**src/rtl/vga_fill_ctrl.sv**
```systemverilog
// Write-side controller for the VGA frame buffer: CPU pass-through with absolute
// priority, plus a rectangle-fill engine issuing one pixel write per free cycle.
module vga_fill_ctrl #(
  parameter int H_PIXELS = 160,
  parameter int V_PIXELS = 120
) (
  input  logic        i_clk,
  input  logic        i_rst,
  input  logic [31:0] i_cpuAddr,
  input  logic [31:0] i_cpuData,
  input  logic        i_cpuWe,
  input  logic        i_start,
  input  logic [7:0]  i_x0,
  input  logic [7:0]  i_x1,
  input  logic [7:0]  i_y0,
  input  logic [7:0]  i_y1,
  input  logic [2:0]  i_planeMask,
  input  logic [31:0] i_fillData,
  input  logic        i_abort,
  output logic [31:0] o_pxlAddr,
  output logic [31:0] o_pxlData,
  output logic        o_pxlWe,
  output logic        o_busy,
  output logic        o_done
);

  typedef enum logic {IDLE = 1'b0, FILL = 1'b1} state_t;

  localparam logic [7:0] X_MAX = 8'(H_PIXELS - 1);
  localparam logic [7:0] Y_MAX = 8'(V_PIXELS - 1);

  state_t      state_q;
  logic [7:0]  x0_q, x1_q, y0_q, y1_q;
  logic [7:0]  x_q, y_q;
  logic [1:0]  plane_q;
  logic [2:0]  mask_q;
  logic [31:0] fill_q;

  logic [7:0]  x1_clamp, y1_clamp;
  logic [2:0]  start_pl, next_pl;
  logic        empty_cmd, last_px;

  // Lowest set mask bit at or above 'from'; bit 2 of the result flags "found".
  function automatic logic [2:0] find_plane(input logic [2:0] mask, input logic [1:0] from);
    logic [2:0] r;
    r = 3'b000;
    for (int i = 2; i >= 0; i--) begin
      if (mask[i] && (2'(i) >= from)) begin
        r = {1'b1, 2'(i)};
      end else begin
        r = r;
      end
    end
    return r;
  endfunction

  // Command clamping/emptiness and end-of-scan detection.
  always_comb begin
    x1_clamp  = (i_x1 > X_MAX) ? X_MAX : i_x1;
    y1_clamp  = (i_y1 > Y_MAX) ? Y_MAX : i_y1;
    start_pl  = find_plane(i_planeMask, 2'd0);
    empty_cmd = (i_x0 > x1_clamp) || (i_y0 > y1_clamp) || !start_pl[2];
    next_pl   = find_plane(mask_q, plane_q + 2'd1);
    last_px   = (x_q == x1_q) && (y_q == y1_q) && !next_pl[2];
  end

  assign o_busy = (state_q == FILL);

  // Fill FSM, counters and registered write port.
  always_ff @(posedge i_clk or posedge i_rst) begin
    if (i_rst) begin
      state_q   <= IDLE;
      x0_q      <= 8'd0;
      x1_q      <= 8'd0;
      y0_q      <= 8'd0;
      y1_q      <= 8'd0;
      x_q       <= 8'd0;
      y_q       <= 8'd0;
      plane_q   <= 2'd0;
      mask_q    <= 3'd0;
      fill_q    <= 32'd0;
      o_pxlAddr <= 32'd0;
      o_pxlData <= 32'd0;
      o_pxlWe   <= 1'b0;
      o_done    <= 1'b0;
    end else begin
      o_pxlWe <= 1'b0;
      o_done  <= 1'b0;
      if (i_cpuWe) begin
        o_pxlAddr <= i_cpuAddr;
        o_pxlData <= i_cpuData;
        o_pxlWe   <= 1'b1;
      end
      case (state_q)
        IDLE: begin
          if (i_start) begin
            x0_q   <= i_x0;
            x1_q   <= x1_clamp;
            y0_q   <= i_y0;
            y1_q   <= y1_clamp;
            mask_q <= i_planeMask;
            fill_q <= i_fillData;
            if (empty_cmd) begin
              o_done <= 1'b1;
            end else begin
              state_q <= FILL;
              x_q     <= i_x0;
              y_q     <= i_y0;
              plane_q <= start_pl[1:0];
            end
          end
        end
        FILL: begin
          if (i_abort) begin
            state_q <= IDLE;
          end else if (!i_cpuWe) begin
            o_pxlAddr <= {14'h0, plane_q, y_q, x_q};
            o_pxlData <= fill_q;
            o_pxlWe   <= 1'b1;
            // Compare before incrementing so x=255 / y=255 never wrap.
            if (last_px) begin
              o_done  <= 1'b1;
              state_q <= IDLE;
            end else if (x_q != x1_q) begin
              x_q <= x_q + 8'd1;
            end else begin
              x_q <= x0_q;
              if (y_q != y1_q) begin
                y_q <= y_q + 8'd1;
              end else begin
                y_q     <= y0_q;
                plane_q <= next_pl[1:0];
              end
            end
          end
        end
        default: state_q <= IDLE;
      endcase
    end
  end

endmodule

```
**config.mk**
```make
export PLATFORM = asap7
export DESIGN_NAME = vga_fill_ctrl
export DESIGN_NICKNAME = d
export VERILOG_FILES = /design/src/rtl/vga_fill_ctrl.sv
export SDC_FILE = /design/constraint.sdc
export NUM_CORES = 1
export LEC_CHECK = 0
export BUFFER_PORTS_ARGS = -buffer_cell BUFx2_ASAP7_75t_R
export CAP_MARGIN = 30
export CORE_MARGIN = 2
export CORE_UTILIZATION = 56
export CORNER = TC
export CTS_CLUSTER_DIAMETER = 8
export DETAILED_ROUTE_END_ITERATION = 12
export PLACE_DENSITY_LB_ADDON = 0.08
export SYNTH_ARGS = -nofsm -noshare
export SYNTH_HDL_FRONTEND = slang
export SYNTH_SLANG_ARGS = --single-unit
```
**constraint.sdc**
```tcl
# times in ps, capacitances in fF
create_clock -name i_clk -period 735 [get_ports i_clk]
set_input_delay 183.75 -clock i_clk [delete_from_list [all_inputs] [get_ports i_clk]]
set_output_delay 183.75 -clock i_clk [all_outputs]
set_load 5 [all_outputs]
```
-- Word-level counts from Yosys, hierarchy flattened
Cells that the tools add are included.
- flip-flop bits (word level): 152
- bits of input ports: 136
- output and inout port bits: 67
- word-level logic and storage cells: 104
- $add $sub $neg: 3
- $lt $le $gt $ge: 7
- eq/ne operators: 11
- muxes and demuxes: 55
- bitwise operators: 1
- reductions and logical operators: 13
- operator list (operator ; number):
    32-bit two-way mux ; 8
    8-bit two-way mux ; 15
    8-bit case mux with 2 select lines ; 2
    3-bit two-way mux ; 6
    8-bit by 1-bit adder with 8-bit output, second input constant ; 2
    8-bit equality test ; 2
    8-bit > comparator ; 2
    8-bit inequality test ; 2
    1-bit two-way mux ; 14
    2-bit two-way mux ; 7
    2-bit inequality test, second input constant ; 7
    8-bit by 7-bit > comparator with 1-bit output, second input constant ; 1
    8-bit > comparator, second input constant ; 1
    7-bit AND reduction ; 1
    6-bit AND reduction ; 1
    1-bit logical AND ; 5
    5-bit AND reduction ; 1
    1-bit by 2-bit >= comparator with 1-bit output, first input constant ; 2
    1-bit case mux with 2 select lines ; 2
    2-bit case mux with 2 select lines ; 1
    2-bit by 1-bit adder with 2-bit output, second input constant ; 1
    2-bit >= comparator, first input constant ; 1
    1-bit logical NOT ; 2
    1-bit logical OR ; 2
    other kinds (2) ; 2

-- Depth between registers and ports, before layout
Gate-level depths: netlist (run 1).
- depth in word-level cells: 12
- mapped depth: 11
- mapped depth without buffers: 8

-- Worst setup path before layout (run 1)
Ideal clock, no wire load.
- path kind: input -> register
- start point: input i_y1[7]
- end point: register plane_q[0]
- library setup time: 27.5 ps
- data arrival time: 454.9 ps
- data required time: 707.5 ps
- setup slack: 252.6 ps
- cell stages on the path: 10
- path buffers: 2
- path through: BUFx6f NOR2x2 AO221x1 AO211x2 OR5x1 OA211x2 AO21x2 BUFx4f AO21x1 AOI22x1
- cells in the longest elaborated chain, start to end: 7
- RTL lines (item ; line ; source):
    from (decl) ; 16 ; input logic [7:0] i_y1,
    8-bit by 7-bit > comparator with 1-bit output ; 60 ; y1_clamp = (i_y1 > Y_MAX) ? Y_MAX : i_y1;
    8-bit two-way mux * ; 60 ;
    8-bit > comparator * ; 62 ; empty_cmd = (i_x0 > x1_clamp) || (i_y0 > y1_clamp) || !start_pl[2];
    1-bit logical OR * (2 in a row) ; 62 ;
    2-bit inequality test (no line) * ; - ;
    7-bit AND reduction (no line) * ; - ;
    to (signal assigned) ; 109 ; plane_q <= start_pl[1:0];
    to (signal assigned) ; 132 ; plane_q <= next_pl[1:0];
    to (decl) ; 35 ; logic [1:0] plane_q;
Every way passes the cells marked *; elsewhere a longest branch is shown, timed or not.
A chain may end at the register's enable or synchronous reset.

-- Worst setup path after layout (run 1)
- start point: register state_q (netlist: o_busy)
- end point: output o_busy
- RTL lines (item ; line ; source):
    from (decl) ; 32 ; state_t state_q;
    from (signal assigned) ; 72 ; state_q <= IDLE;
    from (signal assigned) ; 106 ; state_q <= FILL;
    from (signal assigned) ; 115 ; state_q <= IDLE;
    to (decl) ; 23 ; output logic o_busy,
No word-level cell between the ends.

==> results of run 1 <==
[worst max path at each step]
stage             from        end  slack (ps)
6_report        o_busy     o_busy         204
5_1_grt         o_busy     o_busy         191
2_1_floorplan    i_rst  fill_q[0]         142
3_3_place_gp   i_y1[7]     x_q[0]         196
4_1_cts         o_busy     o_busy         206
3_5_place_dp   i_y1[7]     x_q[0]         191
[sequential cells by signal, summed over array words and instances (netlist names)]
signal	count
o_done	1
y1_q	7
o_pxlData	32
y0_q	8
x1_q	8
mask_q	3
x0_q	8
plane_q	2
y_q	8
fill_q	32
o_busy	1
o_pxlWe	1
x_q	8
o_pxlAddr	32
[synthesized netlist by cell type, types with 4 or more instances]
| master | instances | area, sq um |
|---|---|---|
| NAND2x1 | 119 | 10.4 |
| AOI21x1 | 15 | 1.75 |
| BUFx2 | 45 | 3.28 |
| BUFx6f | 7 | 1.02 |
| AND2x2 | 10 | 0.875 |
| OR5x1 | 4 | 0.467 |
| OA21x2 | 66 | 6.74 |
| INVx1 | 110 | 4.81 |
| OAI21x1 | 22 | 2.57 |
| OR2x2 | 9 | 0.787 |
| AO21x1 | 72 | 6.30 |
| AO221x1 | 11 | 1.60 |
| AND3x1 | 13 | 1.14 |
| AO22x1 | 14 | 1.84 |
| OA211x2 | 64 | 7.46 |
| NAND3x1 | 4 | 0.642 |
| OR4x1 | 5 | 0.510 |
| NOR2x1 | 11 | 0.962 |
| OR3x1 | 14 | 1.22 |
| AO211x2 | 10 | 2.33 |
| XOR2x2 | 19 | 3.05 |
| XNOR2x2 | 4 | 0.642 |
| BUFx4f | 4 | 0.467 |
| AO32x1 | 7 | 0.816 |
| AOI22x1 | 4 | 0.583 |
| DFFASRHQNx1 | 151 | 57.2 |
[metal layers]
layer / share of wire / wire length, um / up-vias / global-route usage
M7: 0 / 0 / - / 0
M6: 0 / 0 / 0 / 0
M5: 0.066 / 180 / 2 / 0.0413
M4: 0.12 / 327 / 137 / 0.0348
M3: 0.43 / 1190 / 637 / 0.159
M2: 0.38 / 1040 / 4871 / 0.218
M1: - / - / 3341 / -
[final cells by class]
| class | count | area, sq um |
|---|---|---|
| Fill cell | 1189 | 66.4 |
| Sequential cell | 151 | 57.2 |
| Multi-Input combinational cell | 520 | 56.1 |
| Timing Repair Buffer | 209 | 15.5 |
| Tie cell | 151 | 6.60 |
| Inverter | 110 | 4.86 |
| Clock buffer | 18 | 3.44 |
| Tap cell | 108 | 3.15 |
| Clock inverter | 14 | 1.66 |
[stage by stage]
stage	hold slack, ps	cells	total power (W)
detailed placement	60.1	1249	0.000580
floorplan	57.9	990	0.000542
global route	61.3	1281	0.000817
finish	59.2	1281	0.000791
CTS	59.6	1281	0.000794
global placement	59.5	1249	0.000578
[power breakdown]
part | internal, W | leakage [nW] | total [W] | switching (W)
clock network | 0.000108 | 6.93 | 0.000215 | 0.000107
logic | 0.000131 | 62.8 | 0.000261 | 0.000130
registers | 0.000267 | 27.3 | 0.000315 | 0.0000486
total | 0.000505 | 97.0 | 0.000791 | 0.000285
[placed cells by master, fill, tap and decap left out, types with 13 or more instances in the layout]
master / n
OA21x2: 66
XOR2x2: 19
OAI21x1: 22
OR3x1: 14
AOI21x1: 15
NAND2x1: 119
BUFx10: 16
TIEHIx1: 151
BUFx2: 203
OA211x2: 64
INVx1: 109
AND3x1: 13
AO21x1: 72
AO22x1: 14
DFFASRHQNx1: 151
[cell families (layout without fill, tap and decap cells)]
group	Yosys count	in the layout	synth area share
AND/OR/NAND/NOR	196	196	0.145
buffers and inverters	168	351	0.0792
flip-flops	151	151	0.465
AO/OA/AOI/OAI	295	295	0.273
adder cells (fa/ha/maj)	1	1	0.00107
other	1	151	0.000355
XOR/XNOR	28	28	0.0371
==> summary.txt, run 1 <==
PwrDens: 5320 nW/um^2
Critical Path RT: 551 ps
Slowest stage delay, CP: 106 ps
Largest net degree at the start of global routing: 95
Worst R2R Path Depth: 8
Clock Path Buffers: 2
Syn avg cell area: 0.147 sq um
Max cap viols: 0
Post-route cell area: 149 sq um
Pre-CTS setup slack: 191 ps
Final GP Congestion: 0.554
Die Y: 18.8 um
Mapped Cells: 840
CP max-delay cell: DFFASRHQNx1
Final HPWL DP: 2070 um
CTS tree: done
# H-tree levels: 4
Total gr overflow: 0
Crit path cell chain: INVx1 > BUFx2
Seq/Total Area, Yosys: 0.465
Routed WL: 2740 um
Final Worst Setup Slack: 204 ps
WP buf/inv: 2
Clk_skew: 6.34 ps
RSZ-0062 raised after global routing: false
Core area: 215 sq um
Final TNS setup: 0 ps
FP Rows: 54
Setup Buffers After CTS: 0
Share of post-route cells with drive strength above 1: 0.370
1st-iter DRT viols: 306
Hold buffers post-CTS: 0
ANT nets after route: 0
Critical path fanouts, max: 21
Worst vdd ir: 1910 uV
Num CTS Buffers: 17
Drt pass-1 iters: 4
Clock latency on the worst-skew pair: 85 ps
CTS sink count: 151
Vias in the first global route: 7986
# setup viols final: 0
Final Net Count: 1296
Period minus WS final: 531 ps
Worst Setup End Kind: primary output
Fin crit share: 0.722
Slew @ Worst Pin: 233 ps
Post-Synthesis Cell Area: 123 sq um
Startpoint types: flop
Hold Crit Start: x1_q[5]
# DRC: 0
I/O pins: 203
Setup CP Type: reg -> out
Worst reg2reg startpoint: x_q[5]
Fin. max-slew vios: 0
Most common flop cell mapped by yosys: DFFASRHQNx1
Die area: 355 sq um
Unique masters post-synth: 43
P_leak: 97.0 nW
Levels on crit path: 2
Utilization after layout: 0.691
Dpl cell area: 143 sq um
Number of inserted diodes: 0
Reg clk slew, reported paths: 18 ps
Status: finished clean
Hold path endpoint: x1_q[5]
First-pass GRT wire length: 4260 um
Hold-critical path depth: 1
Yosys warning total: 1
Hold Crit Class: reg -> reg
Vias per cell: 7.02
IO Port Bufs: 202
Relative slew slack: 0.272
Final hold viol count: 0
Yosys reg bits: 151
CTS root buf: BUFx4
Fmax: 1880 MHz
Starting Density: 0.573
DR vias: 8988
CP arrival: 347 ps
Reg-to-Reg End: y_q[0]
# resized after CTS: 0
Synth async-reset ratio: 1.00
FF-to-FF setup slack: 250 ps
Tot GR Track Use: 0.0914
CP top delay family: buffers and inverters
WL/cell: 2.14 um
Syn-to-layout area delta: 20.6%
Die Wd: 18.8 um
Power figures use the tool's default switching activity.
==> inputs of run 2 (changes only) <==
- ABC_AREA: unset -> 1
- clock period: 735 -> 540 ps (I/O delays scaled with it)
==> run 2 against run 1 <==
Compared with the run above: combinational power increased by 46%; first-iteration DRC count decreased by 15%; critical endpoint is now y_q[7]; routed wire length increased by 2.3%; die area decreased by 0.59%; count of clock-buffer cells in the layout increased by 5; utilization increased by 0.81 points; register-to-register slack got worse by 120 ps; setup slack got worse by 75 ps; sequential share of layout area decreased by 0.30 points; clock power increased by 42%; synthesized cell count increased by 6.0%; sequential power increased by 22%.
==> summary.txt, run 2 <==
Hold Crit Class: reg -> reg
Max cap viols: 0
Worst Setup End Kind: flop
Syn-to-layout area delta: 22.5%
Die area: 352 sq um
Final hold viol count: 0
Final HPWL DP: 2070 um
Starting Density: 0.571
Commonest non-fill, non-tap cell in the layout: BUFx2
PwrDens: 7140 nW/um^2
Core area: 214 sq um
# resized after CTS: 0
Most frequent cells in the layout: 203 x BUFx2, 172 x INVx1, 152 x AO21x1, 151 x DFFASRHQNx1, 151 x TIEHIx1
DR vias: 9011
Drt pass-1 iters: 4
Critical path fanouts, max: 14
Clock latency on the worst-skew pair: 85 ps
Largest net degree at the start of global routing: 81
Vias per cell: 6.68
Total gr overflow: 0
ANT nets after route: 0
Worst hold margin: 59.6 ps
Status: finished clean
# DRC: 0
# setup viols final: 0
Die Y: 18.8 um
CTS sink count: 151
Tot GR Track Use: 0.0953
Syn avg cell area: 0.137 sq um
Post-synth top area share: 0.468
Share of post-route cells with drive strength above 1: 0.256
Synth async-reset ratio: 1.00
Num CTS Buffers: 17
I/O pins: 203
CTS root buf: BUFx4
Final TNS setup: 0 ps
Reg clk slew, reported paths: 16 ps
Fmax: 2430 MHz
Final Net Count: 1364
Mapped Cells: 890
Fin. max-slew vios: 0
Startpoint types: flop
Unique masters post-synth: 30
Die Wd: 18.8 um
Worst R2R Path Depth: 11
Number of inserted diodes: 0
Most common flop cell mapped by yosys: DFFASRHQNx1
# H-tree levels: 4
Final GP Congestion: 0.567
IO Port Bufs: 202
Hold-critical path depth: 1
Relative slew slack: 0.367
Critical Path RT: 604 ps
WL/cell: 2.08 um
FP Rows: 54
Slew @ Worst Pin: 203 ps
1st-iter DRT viols: 260
RSZ-0062 raised after global routing: false
Setup Buffers After CTS: 0
CP arrival: 475 ps
Count leader, synth: INVx1
Wl on M2: 1040 um
# fillers: 1184
First-pass GRT wire length: 4270 um
Top cells by area, synth: DFFASRHQNx1 47%, AO21x1 11%, AO22x1 6.9%
M3 Wirelength: 1230 um
Regs by FF count: fill_q: 32 flops, o_pxlAddr: 32 flops, o_pxlData: 32 flops
Yosys warning total: 1
Clock Path Buffers: 2
CTS tree: done
Most frequent cells after synthesis: 174 x INVx1, 152 x AO21x1, 151 x DFFASRHQNx1
Yosys reg bits: 151
Dominant cell type by area after synthesis: DFFASRHQNx1
Clk_skew: 6.01 ps
P_leak: 92.4 nW
M4 wire len: 348 um
Vias in the first global route: 8109
Fin crit share: 0.761
FF-to-FF setup slack: 129 ps
Post-Synthesis Cell Area: 122 sq um
Routed WL: 2800 um
Seq/Total Area, Yosys: 0.468
Period minus WS final: 411 ps
Hold buffers post-CTS: 0
Setup CP Type: reg -> reg
Worst vdd ir: 2470 uV
==> run 2: kinds of logic after synthesis <==
group | count (synthesis) | synth area share
fa+ha+maj | 1 | 0.00107
buf+inv | 223 | 0.0933
simple gates | 205 | 0.162
flops | 151 | 0.468
xor+xnor | 25 | 0.0330
compound gates | 284 | 0.242
other cells | 1 | 0.000358
==> run 2: area by class of cell <==
type,count,area (sq um),share of cell area
Tie cell,151,6.60,0.0441
Multi-Input combinational cell,515,53.6,0.358
Sequential cell,151,57.2,0.382
Timing Repair Buffer,216,16.2,0.108
Inverter,176,7.79,0.0520
Tap cell,108,3.15,0.0210
Clock inverter,8,0.744,0.00497
Clock buffer,23,4.40,0.0294
==> run 2: per-stage QoR <==
step | instance area, sq um | worst slack (ps) | cells | util | total power (W)
floorplan | 129 | 90.4 | 1040 | - | 0.000698
global placement | 145 | 51.3 | 1317 | 0.675 | 0.000764
detailed placement | 145 | 47.4 | 1317 | 0.675 | 0.000768
CTS | 150 | 131 | 1348 | 0.699 | 0.00107
global route | 150 | 114 | 1348 | 0.699 | 0.00110
finish | 150 | 129 | 1348 | 0.699 | 0.00107
==> run 2: routing by layer <==
layer	part of all wire	up-vias	GRT usage
M7	0	-	0
M5	0.064	4	0.0395
M1	-	3410	-
M3	0.44	657	0.174
M4	0.12	133	0.0346
M2	0.37	4807	0.224
M6	0	0	0
==> run 2: report_power, final <==
group / switching [W] / leakage (nW) / internal, W / total (W)
Combinational: 0.000205 / 58.9 / 0.000175 / 0.000380
Sequential: 0.0000391 / 26.0 / 0.000344 / 0.000383
Clock: 0.000132 / 7.39 / 0.000174 / 0.000306
==> run 2: path summary, 6_finish.rpt <==
path                              endpoint     from
worst max-delay path                y_q[7]   y_q[0]
worst min-delay path               x1_q[6]  x1_q[6]
worst max register to register      y_q[7]   y_q[0]
worst min register to register     x1_q[6]  x1_q[6]
max in group asynchronous       fill_q[17]    i_rst
min in group asynchronous          x1_q[0]    i_rst
==> run 2: critical path, cell delays in order (launching register included) <==
cell and delay (ps):
DFFASRHQNx1 83, XOR2x2 40, OR4x1 43, NOR2x1 12, BUFx3 34, AND3x1 36
AO21x1 27, INVx1 16, NAND2x2 31, BUFx6f 33, OAI21x1 16, NAND2x2 15
==> inputs of run 3 (changes only) <==
- ABC_AREA: 1 -> 0
- CORE_UTILIZATION: 56 -> 51
- clock period: 540 -> 340 ps (I/O delays scaled with it)
==> run 3 against run 2 <==
Compared with the run above: the flow now finishes with violations (setup timing); first-iteration DRC count decreased by 8.8%; non-clock buffer count increased by 114; clock skew grew 0.18 ps; sequential power grew 67%; fmax up 16%; sequential share of layout area shrank 2.5 points; routed wire length up 3.6%; count of clock-buffer cells in the layout down 5; critical path depth down 3.
==> summary.txt, run 3 (same netlist as run 1, synthesis figures left out) <==
Status: complete, but fails checks
Failing checks: setup timing
P_leak: 114 nW
Period minus WS final: 354 ps
WL/cell: 2.06 um
Final Net Count: 1417
Hold-critical path depth: 2
DR vias: 9420
First-pass GRT wire length: 4470 um
Vias per cell: 6.70
GRT busiest layer: M2
Commonest non-fill, non-tap cell in the layout: BUFx2
Total gr overflow: 0
Final GP Congestion: 0.559
Switching Fraction: 0.351
Grt M3 use: 0.163
Relative slew slack: 0.519
Largest net degree at the start of global routing: 67
Worst R2R Path Depth: 8
Fin. max-slew vios: 0
Share of power burned in registers: 0.359
Hold path endpoint: o_pxlData[2]
Die Y: 19.5 um
CP arrival: 417 ps
Vias in the first global route: 8331
FF-to-FF setup slack: -14 ps
Most frequent cells in the layout: 202 x BUFx2, 151 x DFFASRHQNx1, 151 x TIEHIx1, 119 x NAND2x1, 109 x BUFx3
Worst vdd ir: 4100 uV
GR Util M4: 0.0241
Worst Setup End Kind: flop
Number of inserted diodes: 0
Post-route cell area: 160 sq um
Worst hold margin: 18.9 ps
Clock Path Buffers: 2
Critical Path RT: 403 ps
Share of post-route cells with drive strength above 1: 0.429
GR Util M2: 0.216
CTS sink count: 151
Fin crit share: 1.04
Final Worst Setup Slack: -13.7 ps
Overall power: 0.00179 W
Starting Density: 0.527
Fmax: 2830 MHz
Comb pwr share: 0.390
Final TNS setup: -103 ps
Slew @ Worst Pin: 154 ps
Core area: 234 sq um
Dpl cell area: 154 sq um
Crit path cell chain: XOR2x2 > OR4x1 > OR5x1 > BUFx3 > OR3x2 > BUFx6f > AO32x1 > AOI22x1
Max cap viols: 0
RSZ-0062 raised after global routing: true
Clock share of power: 0.251
Die area: 382 sq um
Syn-to-layout area delta: 30.1%
CP max-delay cell: DFFASRHQNx1
Num CTS Buffers: 17
I/O pins: 203
Die Wd: 19.5 um
Final hold viol count: 0
# H-tree levels: 4
NetSw: 0.000628 W
PwrDens: 11200 nW/um^2
Slowest stage delay, CP: 67 ps
Final HPWL DP: 2250 um
CTS tree: done
Routed WL: 2900 um
Tot GR Track Use: 0.0896
Hold Crit Class: in -> reg
IO Port Bufs: 202
Regs by FF count: fill_q: 32 flops, o_pxlAddr: 32 flops, o_pxlData: 32 flops
Reg clk slew, reported paths: 17 ps
Reg-to-Reg End: y_q[0]
Worst reg2reg startpoint: x_q[3]
Hold Crit Start: i_cpuData[2]
Clk_skew: 6.20 ps
Startpoint types: flop
# DRC: 0
CTS root buf: BUFx4
Pint: 0.00116 W
Hold buffers post-CTS: 0
Clock latency on the worst-skew pair: 85 ps
# setup viols final: 16
Setup CP Type: reg -> reg
Critical path fanouts, max: 6
ANT nets after route: 0
FP Rows: 56
1st-iter DRT viols: 237
Drt pass-1 iters: 4
-- run 3: power groups by stage --
stage               Sequential [W]  Clock, W  Combinational, W
floorplan                 0.000661         0          0.000509
global placement          0.000651         0          0.000682
detailed placement        0.000652         0          0.000686
CTS                       0.000642  0.000454          0.000695
global route              0.000647  0.000469          0.000731
finish                    0.000641  0.000449          0.000697
-- run 3: layout make-up --
| class | count | area [sq um] |
|---|---|---|
| clock buffers | 18 | 3.44 |
| inverters | 110 | 4.87 |
| fillers | 1339 | 73.3 |
| multi-input cells | 520 | 56.1 |
| well taps | 112 | 3.27 |
| repair buffers | 330 | 27.1 |
| tie cells | 151 | 6.60 |
| flip-flops and latches | 151 | 57.2 |
| clock inverters | 13 | 1.62 |
-- run 3: per-layer routing --
| metal | wire length (um) | up-vias |
|---|---|---|
| M7 | 0 | - |
| M4 | 283 | 131 |
| M5 | 190 | 0 |
| M1 | - | 3584 |
| M3 | 1290 | 585 |
| M6 | 0 | 0 |
| M2 | 1130 | 5120 |
-- run 3: through the flow --
step	utilization	instances	setup slack, ps
floorplan	-	990	-36.4
global placement	0.658	1361	-61.0
detailed placement	0.658	1361	-65.1
CTS	0.683	1400	-16.9
global route	0.686	1405	-22.5
finish	0.686	1405	-13.7
-- run 3: critical path: cells and delay by family, from the launching register on --
family	cells	cell delay, ps
xor+xnor	1	34
compound gates	2	47
simple gates	3	133
flops	1	67
buf+inv	2	51
-- run 3: how the worst max path moves through the flow --
stage	from	to	slack, ps	cells after the start
final	x_q[3]	y_q[0]	-14	8
after global routing	x_q[4]	y_q[0]	-23	8
after CTS	x_q[5]	x_q[0]	-17	9
after detailed placement	i_y1[4]	y_q[0]	-65	9
after global placement	i_y1[4]	y_q[0]	-61	9
after floorplan	i_y1[5]	plane_q[0]	-36	9
-- run 3: repair_timing --
| action | CTS | global route |
|---|---|---|
| resized for setup | 9 | 7 |
| setup endpoints to repair | 18 | 19 |
| pin swaps | 9 | 14 |
| setup buffers | 8 | 5 |
